**src/rtl/dot_matrix_scheduler.sv**
```systemverilog
// dot_matrix_scheduler
// Double-buffered 8x8 LED dot-matrix scan controller. A prescaler produces a
// scan tick every SCAN_DIV+1 clocks; each tick loads one row of the front
// page onto the row/col drive. The producer fills the back page and requests
// a swap; the swap is taken only on the tick that loads row 7, so a frame is
// never torn.

module dot_matrix_scheduler #(
  parameter logic [31:0] SCAN_DIV = 32'd5000
) (
  input  logic       clk,
  input  logic       rst,
  input  logic       wr_en,
  input  logic [2:0] wr_row,
  input  logic [7:0] wr_data,
  input  logic       swap_req,
  input  logic       blank,
  output logic       swap_ack,
  output logic       frame_start,
  output logic [7:0] row,
  output logic [7:0] col
);

  logic [31:0] cnt;
  logic [2:0]  ptr;
  logic        front;
  logic        back;
  logic        tick;
  logic        frame_end;
  logic [7:0]  page [2][8];

  assign tick      = (cnt == SCAN_DIV);
  assign back      = ~front;
  // The row-7 tick closes the frame; a swap taken here shows from the next row 0.
  assign frame_end = tick && (ptr == 3'd7);

  // Scan prescaler: wraps to zero on the same edge that raises a tick.
  always_ff @(posedge clk or negedge rst) begin
    if (!rst) begin
      cnt <= '0;
    end else if (tick) begin
      cnt <= '0;
    end else begin
      cnt <= cnt + 32'd1;
    end
  end

  // Row pointer and registered row/col drive, updated only on ticks.
  always_ff @(posedge clk or negedge rst) begin
    if (!rst) begin
      ptr <= '0;
      row <= 8'hFF;
      col <= 8'h00;
    end else if (tick) begin
      ptr <= ptr + 3'd1;
      row <= ~(8'b1 << ptr);
      col <= blank ? 8'h00 : page[front][ptr];
    end
  end

  // One-cycle status pulses; both are cleared on every non-qualifying edge.
  always_ff @(posedge clk or negedge rst) begin
    if (!rst) begin
      frame_start <= 1'b0;
      swap_ack    <= 1'b0;
    end else begin
      frame_start <= tick && (ptr == 3'd0);
      swap_ack    <= frame_end && swap_req;
    end
  end

  // Page select: the request is sampled only at frame end, nothing is latched.
  always_ff @(posedge clk or negedge rst) begin
    if (!rst) begin
      front <= 1'b0;
    end else if (frame_end && swap_req) begin
      front <= ~front;
    end
  end

  // Frame storage: writes always target the pre-edge back page, so a write
  // coinciding with a swap lands in the page that becomes displayed.
  always_ff @(posedge clk or negedge rst) begin
    if (!rst) begin
      for (int p = 0; p < 2; p++) begin
        for (int r = 0; r < 8; r++) begin
          page[p][r] <= 8'h00;
        end
      end
    end else if (wr_en) begin
      page[back][wr_row] <= wr_data;
    end
  end

endmodule
```
**config.mk**
```make
export PLATFORM = asap7
export DESIGN_NAME = dot_matrix_scheduler
export DESIGN_NICKNAME = d
export VERILOG_FILES = /design/src/rtl/dot_matrix_scheduler.sv
export SDC_FILE = /design/constraint.sdc
export NUM_CORES = 1
export LEC_CHECK = 0
export ABC_AREA = 1
export BUFFER_PORTS_ARGS = -buffer_cell BUFx4_ASAP7_75t_R
export CAP_MARGIN = 30
export CORE_UTILIZATION = 56
export CORNER = BC
export CTS_BUF_LIST = BUFx4_ASAP7_75t_R
export DETAILED_ROUTE_END_ITERATION = 6
export PLACE_DENSITY = 0.87
export SYNTH_ARGS = -nofsm -noshare
export SYNTH_HDL_FRONTEND = slang
export SYNTH_SLANG_ARGS = --single-unit
```
**constraint.sdc**
```tcl
# times in ps, capacitances in fF
create_clock -name clk -period 280 [get_ports clk]
set_clock_uncertainty 15 [all_clocks]
set_input_delay 14 -clock clk [delete_from_list [all_inputs] [get_ports clk]]
set_output_delay 14 -clock clk [all_outputs]
set_load 0.5 [all_outputs]
```
Word-level counts from Yosys, hierarchy flattened. Index checks and enable logic that the tools add are counted.

Equal/unequal tests: 2. Mux-type cells: 13. Order comparisons: 6. Reductions and logical operators: 6. Bitwise operators: 6. Add/subtract/negate cells: 2. Shifts and indexed selects: 1.

Operators by type and width (count): $mux 64 (4); $bwmux 128 (1); $demux 64 s1 (1); $add 32x1->32 const B (1); $eq 32x13->1 const B (1); $mux 32 (1); $mux 8 (4); $bmux 8 s3 (1); $demux 8 s3 (1); $ge 4x4->1 const B (2); $not 3->4 (2); $not 8->8 (1); $shl 1x3->8 const A (1); $logic_and 1x1->1 (5); $ge 2x2->1 const B (2); $lt 4x1->1 const B (1); $not 1->2 (2); $add 3x1->3 const B (1); $eq 3x3->1 const B (1); $logic_not 3->1 (1); $lt 2x1->1 const B (1); $not 1->1 (1).

Logic and storage cells: 59. Output and inout port bits: 18. Flip-flop bits (word level): 182.

Depth between registers and ports, before layout. Gate-level depths: netlist of the first run.

Depth in word-level cells: 8. Depth in mapped cells: 10. Depth with buffers taken out: 9.

Least setup slack after synthesis of the first run. OpenSTA, ideal clock, no wires.

Kind: register -> register. Start point: register cnt[15]. End point: register cnt[8]. Data required time: 250.2 ps. Slack: 71.2 ps. Data arrival time: 179.0 ps. Cell stages (with the launch flop): 9. Path through: DFFASRHQNx1 > NAND2x1 > NOR2x1 > AND2x2 > NAND2x2 > NOR2x2 > INVx6 > BUFx12f > AND3x2.

Longest elaborated chain between the ends: 2.

RTL lines: start: declaration (RTL line 24) `logic [31:0] cnt;`; start signal: assignment (RTL line 44) `cnt <= cnt + 32'd1;`; $eq 32x13->1 (RTL line 32) `assign tick = (cnt == SCAN_DIV);`; $mux 32 (RTL line 41) `end else if (tick) begin`.

Every way passes these cells. A chain may end at the register's enable or synchronous reset.

Worst setup path in the final report of the first run.
Start point: register cnt[29]. End point: register ptr[2].

Longest elaborated chain between the ends: 1.

RTL lines: $eq 32x13->1 (RTL line 32); end signal: assignment (RTL line 55) `ptr <= ptr + 3'd1;`; end: declaration (RTL line 25) `logic [2:0] ptr;`.

Every way passes these cells.

==> results of run 1 <==
-- report_power, final --
group	internal (mW)	switching [mW]
logic	0.0920	0.139
registers	0.793	0.0326
clock network	0.193	0.387
total	1.08	0.558
-- worst reg2reg max path, delay by kind of cell (launching register included) --
kind	cells	stage delay [ps]
simple gates	6	120
xor+xnor	1	28
flops	1	59
-- area by class of cell --
cell class | count | area, sq um | share of cell area
clock buffers | 18 | 1.837 | 0.01056
clock inverters | 14 | 2.420 | 0.01391
inverters | 138 | 6.197 | 0.03562
multi-input cells | 747 | 74.26 | 0.4269
flip-flops and latches | 182 | 68.99 | 0.3966
well taps | 122 | 3.558 | 0.02045
tie cells | 182 | 7.961 | 0.04577
repair buffers | 100 | 8.719 | 0.05013
-- per-layer routing --
| layer | routed length, um | up-vias | GRT usage | part of all wire |
|---|---|---|---|---|
| M3 | 1535 | 688 | 0.2248 | 0.52 |
| M1 | - | 3825 | - | - |
| M6 | 0 | 0 | 0 | 0 |
| M7 | 0 | - | 0 | 0 |
| M2 | 1023 | 5650 | 0.2660 | 0.34 |
| M4 | 366 | 54 | 0.02148 | 0.12 |
| M5 | 54 | 0 | 0.02141 | 0.018 |
-- state kept, by name (all words and copies together), names as in the netlist --
register     flops
swap_ack         1
row              8
front            1
cnt             32
col              8
page           128
ptr              3
frame_start      1
-- stage by stage --
stage	setup slack (ps)	hold WS, ps	util
floorplan	71.24	-26.79	-
CTS	45.27	1.799	0.6391
global route	37.75	1.986	0.6391
global placement	53.85	10.36	0.6098
finish	43.83	3.846	0.6391
detailed placement	50.21	11.12	0.6098
-- cells in the final DEF, fill, tap and decap left out, types with 4 or more instances in the layout --
cell,count
XNOR2x2,6
NOR3x1,9
XOR2x2,15
OA21x2,64
DFFASRHQNx1,182
NAND2x1,183
BUFx2,51
AO21x1,82
NAND3x1,13
TIEHIx1,182
AND2x4,4
OAI21x1,42
INVx3,4
BUFx4,51
AOI21x1,55
NOR2x2,6
INVx5,4
AOI22x1,5
AND2x2,25
NAND2x2,12
BUFx6f,4
AND3x1,30
CKINVDCx5p33,4
OR2x2,8
BUFx3,12
NOR2x1,173
AND4x1,8
INVx1,133
-- logic make-up after synthesis --
kind of cell | count (synthesis) | share of synthesized area
and+or+nand+nor | 478 | 0.2938
DFF | 182 | 0.4490
AOI/OAI and AO/OA | 248 | 0.1676
other | 1 | 0.0002847
xor gates and xnor gates | 21 | 0.02192
buffers and inverters | 189 | 0.06746
-- worst paths after layout --
| path | start | slack, ps | end |
|---|---|---|---|
| min in group asynchronous | rst | 10 | col[7]$_DFFE_PN0P_ |
| max in group asynchronous | rst | 146 | page[71]$_DFFE_PN0P_ |
| setup reg to reg | cnt[29]$_DFF_PN0_ | 44 | ptr[2]$_DFFE_PN0P_ |
| hold reg to reg | page[34]$_DFFE_PN0P_ | 33 | page[34]$_DFFE_PN0P_ |
| setup / recovery | cnt[29]$_DFF_PN0_ | 44 | ptr[2]$_DFFE_PN0P_ |
| hold / removal | wr_data[4] | 4 | page[20]$_DFFE_PN0P_ |
==> flow_summary.yaml, run 1 <==
status:
  outcome: "complete, no violations"
setup_path:
  crit_chain: "AND2x2, NAND2x1, NOR2x1, NAND2x2, NOR2x2, NAND2x1, XOR2x2"
  start_kind: "register"
  cp_max_fo: 18
  path_delay_family: "simple AND/OR/NAND/NOR gates"
  path_class: "reg2reg"
  cp.depth: 7
  slowest_stage: "DFFASRHQNx1"
  cp_data_arrival_time_ps: 267
  crit_required_ps: 311
  crit_buf_inv: 0
  crit_path_end_kind: "register"
  reg2reg_depth: 7
  slowest_delay_ps: 59
  cpMostUsedCell: "NAND2x1"
finish:
  fin_area_sq_um: 173.9
  finalNetCount: 1384
  antenna_cells: 0
  syn2layout_area_growth_pct: 13.20
  final_cells: 1503
  nFillCells: 1337
  drive_above_1_share: 0.2042
sta:
  final_max_slew_viol_count: 0
  clock.fmax_mhz: 4234
  rsz0062_at_grt: "no"
  period_minus_slack_ps: 236.2
  hold_viol: 0
  finalCritPeriodShare: 0.8435
  totalNegativeSetupSlack_ps: 0
  worst_pin_slew_ps: 126.7
  maxSlewHeadroom: 0.6042
  setup_viol: 0
synthesis:
  yosysTopAreaCellShare: 0.4490
  avgSynthCellArea_sq_um: 0.1373
  yosys_warnings: 1
  synth_seq_cells: 182
  ys_top_cells_by_area: "DFFASRHQNx1 (45%), NAND2x1 (10%), NOR2x1 (9.8%)"
  async_reset_ff_frac: 1.000
  synth_cell_types: 33
  synth_top_area_cell: "DFFASRHQNx1"
  synth_cells: 1119
  syn_area_sq_um: 153.7
  synth.most_common_cell: "NAND2x1"
  synth_ff_type: "DFFASRHQNx1"
  ys_top_cells_by_count: "NAND2x1 (183), DFFASRHQNx1 (182), NOR2x1 (173), INVx1 (133), AO21x1 (82)"
  yosysSeqAreaShare: 0.4490
clock_tree:
  cts-htree-levels: 4
  cts_max_path_buffers: 2
  ctsHoldBuffers: 51
  clock_tree.root_cell: "BUFx4"
  post_cts.repair.setup_buffers: 0
  cts.clk_slew.worst_paths_ps: 26
  cts_buffers: 17
  cts.repair.resized: 0
  cts.sinks: 182
  clock_latency_ps: 60
  cts_tree: "built"
floorplanning:
  die_w_um: 18.56
  dieArea_sq_um: 344.6
  core_area_sq_um: 272.2
  ios: 34
  initial_core_util: 0.5646
  core.rowCount: 61
  die_h_um: 18.56
routing:
  drtPass1Iterations: 6
  wl_per_cell_um: 1.982
  wirelength_mm: 2.979
  viasPerCell: 6.798
  drt_iter0_markers: 218
  route.detailed.drc: 0
  vias: 10217
  ant_nets: 0
global_route:
  grt_pass1_vias: 9345
  grt_usage: 0.1087
  grt_overflow_total: 0
  grt_max_degree: 61
  grt_pass1_wl_mm: 4.794
flow_run:
  max_cap_violations: 0
power:
  peakVddDrop_mv: 4.606
  p_total_mw: 1.637
  p_leak_nw: 90.29
  power_density_mw_per_mm2: 9410
placement:
  io_buffer_count: 33
  dp_cells: 1420
  dp_hpwl_mm: 2.079
  place_area_sq_um: 166.0
  gp_congestion: 0.5979
min_path:
  min-delay-path-class: "in2reg"
  holdPathStages: 5
(Power assumes the default switching activity.)
==> run 2, diff against run 1 <==
PLACE_DENSITY = 0.9   (was 0.87)
clock period = 200 ps   (was 280 ps; I/O delays follow)
==> flow_summary.yaml, run 2 (synthesis gave the netlist of run 1 again) <==
floorplanning:
  die_h_um: 18.56
  dieArea_sq_um: 344.6
  core.rowCount: 61
  ios: 34
  core_area_sq_um: 272.2
  initial_core_util: 0.5646
  die_w_um: 18.56
setup_path:
  cp_data_arrival_time_ps: 237
  cp.depth: 8
  r2r-end: "ptr[0]$_DFFE_PN0P_"
  cp_max_fo: 6
  slowest_stage: "DFFASRHQNx1"
  slowest_delay_ps: 54
  startpoint: "cnt[13]$_DFF_PN0_"
  crit_path_end_kind: "register"
  crit_buf_inv: 2
  crit_required_ps: 230
  start_kind: "register"
  regToRegSetupSlack_ps: -7
  crit_chain: "INVx3, NOR2x2, NAND2x2, NOR2x2, NAND2x2, NOR2x2, BUFx6f, XOR2x2"
  crit_end: "ptr[0]$_DFFE_PN0P_"
  path_class: "reg2reg"
  reg2reg_depth: 8
  r2r-start: "cnt[13]$_DFF_PN0_"
  path_delay_family: "simple AND/OR/NAND/NOR gates"
  cpMostUsedCell: "NOR2x2"
sta:
  period_minus_slack_ps: 206.7
  setup_ws_ps: -6.742
  clock.fmax_mhz: 4837
  rsz0062_at_grt: "yes"
  whs_ps: 2.210
  hold_viol: 0
  maxSlewHeadroom: 0.5449
  final_max_slew_viol_count: 0
  setup_viol: 37
  worst_pin_slew_ps: 145.6
  finalCritPeriodShare: 1.034
routing:
  vias: 11066
  ant_nets: 0
  drt_iter0_markers: 247
  wirelength_mm: 3.325
  wl_m2_mm: 1.051
  route.detailed.drc: 0
  drtPass1Iterations: 4
  wl_per_cell_um: 2.078
  viasPerCell: 6.916
  wl_m3_mm: 1.743
  m4WireLength_um: 467
power:
  p_int_mw: 1.531
  p_leak_nw: 110.5
  seqPwrFrac: 0.488
  clock_power_share: 0.372
  peakVddDrop_mv: 7.488
  power_density_mw_per_mm2: 12710
  p_sw_uw: 847.9
  p_total_mw: 2.379
  p_sw_frac: 0.3564
  p_comb_frac: 0.140
global_route:
  grt_max_degree: 69
  grt_pass1_vias: 9949
  grt_usage: 0.1167
  grt_pass1_wl_mm: 5.123
  grt_overflow_total: 0
finish:
  finalNetCount: 1481
  regMostFlops: "page"
  antenna_cells: 0
  nFillCells: 1227
  layout_common_cells: "DFFASRHQNx1 (182), TIEHIx1 (182), NOR2x1 (169), NAND2x1 (169), INVx1 (131)"
  largest_reg_flops: 128
  syn2layout_area_growth_pct: 21.80
  drive_above_1_share: 0.2713
  reg_top3: "page x128, cnt x32"
  final_cells: 1600
clock_tree:
  cts.clk_slew.worst_paths_ps: 25
  clock_tree.root_cell: "BUFx4"
  cts_tree: "built"
  clock_latency_ps: 62
  cts_buffers: 17
  cts.sinks: 182
  cts-htree-levels: 4
  cts_max_path_buffers: 2
placement:
  io_buffer_count: 33
  place_ws_ps: -2.520
  gp_congestion: 0.5933
  dp_cells: 1489
  dp_hpwl_mm: 2.227
flow_run:
  max_cap_violations: 0
status:
  outcome: "complete, but fails checks"
  violations: "negative setup slack"
min_path:
  min-delay-path-class: "in2reg"
==> run 2: cell count changes in the layout (fill, tap and decap cells not counted), sizes merged <==
cell and change:
CKINVDC +3, BUF +96, INV -2
==> run 2: power groups by stage <==
stage               Clock, mW  Combinational (mW)  Sequential, mW
floorplan                   0               0.235            1.18
global route            0.920               0.351            1.16
finish                  0.885               0.334            1.16
detailed placement          0               0.296            1.19
CTS                     0.882               0.319            1.16
global placement            0               0.292            1.19
==> run 2: layer usage <==
| layer | vias up | track usage | share of wire |
|---|---|---|---|
| M1 | 4019 | - | - |
| M2 | 6095 | 0.2826 | 0.32 |
| M3 | 888 | 0.2435 | 0.52 |
| M4 | 64 | 0.02364 | 0.14 |
| M5 | 0 | 0.02283 | 0.019 |
| M6 | 0 | 0 | 0 |
| M7 | - | 0 | 0 |
==> run 2: repair_timing <==
action | 4_1_cts | 5_1_grt
endpoints found under the hold margin | 305 | 5
setup endpoints to repair | 15 | 61
setup buffers | 5 | 18
gates resized for setup | 8 | 28
pin swaps | 9 | 14
cloned | 1 | 3
hold buffers | 48 | 4
==> run 2: worst min-delay path by stage <==
stage / from / endpoint / slack, ps / cells after the start
finish: blank / col[5]$_DFFE_PN0P_ / 2 / 7
floorplan: rst / row[0]$_DFFE_PN1P_ / -31 / 0
global placement: swap_req / swap_ack$_DFF_PN0_ / 15 / 2
detailed placement: swap_req / swap_ack$_DFF_PN0_ / 15 / 2
CTS: wr_data[2] / page[2]$_DFFE_PN0P_ / 0.2 / 5
global route: blank / col[5]$_DFFE_PN0P_ / 3 / 7
==> run 2: layout make-up <==
type | count | area [sq um] | share of cell area
multi-input combinational | 747 | 75.70 | 0.4045
sequential | 182 | 68.99 | 0.3686
timing repair buffer | 197 | 19.58 | 0.1046
tie | 182 | 7.961 | 0.04253
inverter | 138 | 6.226 | 0.03326
tap | 122 | 3.558 | 0.01901
clock inverter | 15 | 3.412 | 0.01823
clock buffer | 17 | 1.735 | 0.009270
==> run 2: stage by stage <==
stage	TNS, ps	util	area, sq um
2_1_floorplan	-43.74	-	161.6
3_3_place_gp	0	0.6382	173.7
3_5_place_dp	-2.520	0.6382	173.7
4_1_cts	-8.441	0.6741	183.5
5_1_grt	-287.4	0.6877	187.2
6_report	-114.1	0.6877	187.2
==> run 2: tightest hold or removal path, stage by stage <==
cell     delay (ps)
BUFx2            10
BUFx4            16
BUFx2            14
NOR3x1           12
BUFx6f           15
NAND2x1           9
OAI21x1           7
==> run 3, diff against run 2 <==
SETUP_SLACK_MARGIN = 30.0   (was not set)
==> flow_summary.yaml, run 3 (synthesis gave the netlist of run 1 again) <==
floorplanning:
  die_w_um: 18.56
  ios: 34
  core.rowCount: 61
  die_h_um: 18.56
  core_area_sq_um: 272.2
  dieArea_sq_um: 344.6
  initial_core_util: 0.5646
global_route:
  grt_usage: 0.1316
  grt_overflow_total: 0
  grt_max_degree: 63
  grt_pass1_vias: 10576
  grt_pass1_wl_mm: 5.704
setup_path:
  startpoint: "cnt[3]$_DFF_PN0_"
  cp_data_arrival_time_ps: 240
  cp_max_fo: 3
  reg2reg_depth: 7
  start_kind: "register"
  crit_required_ps: 233
  path_class: "reg2reg"
  crit_end: "cnt[27]$_DFF_PN0_"
  r2r-start: "cnt[3]$_DFF_PN0_"
  regToRegSetupSlack_ps: -8
  crit_path_end_kind: "register"
  r2r-end: "cnt[27]$_DFF_PN0_"
finish:
  reg_top3: "page x128, cnt x32"
  finalNetCount: 1522
  antenna_cells: 0
  syn2layout_area_growth_pct: 26.44
  drive_above_1_share: 0.3292
  largest_reg_flops: 128
  regMostFlops: "page"
  fin_area_sq_um: 194.3
  layout_common_cells: "DFFASRHQNx1 (182), TIEHIx1 (182), NAND2x1 (152)"
power:
  seqPwrFrac: 0.502
  p_leak_nw: 119.0
  peakVddDrop_mv: 5.841
  p_comb_frac: 0.153
  clock_power_share: 0.345
  p_sw_frac: 0.3467
  p_sw_uw: 799.7
  p_int_mw: 1.507
  power_density_mw_per_mm2: 11870
  p_total_mw: 2.306
clock_tree:
  cts_max_path_buffers: 2
  clock_latency_ps: 61
  cts_tree: "built"
  cts-htree-levels: 4
  cts.clk_slew.worst_paths_ps: 24
  clock_tree.root_cell: "BUFx4"
  cts.sinks: 182
  cts_buffers: 17
flow_run:
  max_cap_violations: 0
sta:
  final_max_slew_viol_count: 0
  setup_ws_ps: -7.579
  totalNegativeSetupSlack_ps: -106.0
  rsz0062_at_grt: "yes"
  finalCritPeriodShare: 1.038
  period_minus_slack_ps: 207.6
  hold_viol: 0
  clock.fmax_mhz: 4817
  whs_ps: 0.8391
  worst_pin_slew_ps: 158.6
  setup_viol: 32
  maxSlewHeadroom: 0.5044
placement:
  place_area_sq_um: 174.4
  io_buffer_count: 33
  gp_congestion: 0.5815
  dp_hpwl_mm: 2.256
routing:
  drt_iter0_markers: 351
  ant_nets: 0
  vias: 11726
  route.detailed.drc: 0
  drtPass1Iterations: 4
  wirelength_mm: 3.871
  viasPerCell: 7.146
  wl_per_cell_um: 2.359
status:
  outcome: "complete, but fails checks"
  violations: "negative setup slack"
min_path:
  min-delay-path-class: "in2async"
-- run 3: changes by cell type in the layout (fill, tap and decap cells not counted), moves of 16 or more --
cell	change
BUFx3	+21
BUFx6f	+16
NAND2x1	-17
NAND2x2	+27
NOR2x1	-35
NOR2x2	+36
-- run 3: worst max-delay path: stages, from the launching register on --
cell and delay [ps]:
DFFASRHQNx1 53, BUFx3 20, NOR2x2 8, AND4x2 31, BUFx6f 17, NAND2x2 10, NOR2x1 13, XOR2x2 26
-- run 3: what timing repair did --
item,in CTS,in global routing
pin swaps,55,53
setup endpoints to repair,177,180
hold endpoints to repair,283,6
hold buffers,41,2
gates cloned,20,0
resized for setup,87,40
setup buffers,31,22
-- run 3: metrics by stage --
step                utilization  instances  worst slack [ps]
CTS                      0.6973       1617           -0.7951
detailed placement       0.6407       1493            -1.428
global placement         0.6407       1493             1.094
floorplan                     -       1300            -7.856
finish                   0.7139       1641            -7.579
global route             0.7139       1641            -12.08
-- run 3: power groups by stage --
stage	clock network (mW)	logic [mW]	registers, mW
after floorplan	0	0.238	1.18
after global placement	0	0.293	1.19
after detailed placement	0	0.297	1.19
after CTS	0.779	0.336	1.16
after global routing	0.819	0.367	1.16
final	0.796	0.353	1.16
-- run 3: final cells by class --
class                      instances  area (sq um)
timing repair buffer             224         22.61
clock inverter                    14         1.648
clock buffer                      18         1.837
tie                              182         7.961
multi-input combinational        760         81.21
fill                            1068         77.87
timing repair inverter             1       0.08748
inverter                         138         6.371
sequential                       182         68.99
tap                              122         3.558
-- run 3: how the worst min path moves through the flow --
| stage | start | endpoint | slack, ps | cells after the start |
|---|---|---|---|---|
| after floorplan | rst | row[0]$_DFFE_PN1P_ | -31 | 0 |
| after global placement | rst | page[56]$_DFFE_PN0P_ | 4 | 1 |
| after detailed placement | rst | page[48]$_DFFE_PN0P_ | 4 | 1 |
| after CTS | wr_data[2] | page[18]$_DFFE_PN0P_ | 0.2 | 5 |
| after global routing | wr_data[5] | page[69]$_DFFE_PN0P_ | 0.3 | 5 |
| final | rst | page[48]$_DFFE_PN0P_ | 0.8 | 6 |
-- run 3: routing by layer --
layer | track usage | vias to the layer above | wire (um)
M1 | - | 4114 | -
M2 | 0.2919 | 6378 | 1100
M3 | 0.2900 | 1128 | 2107
M4 | 0.03376 | 106 | 564
M5 | 0.02626 | 0 | 99
M6 | 0 | 0 | 0
M7 | 0 | - | 0
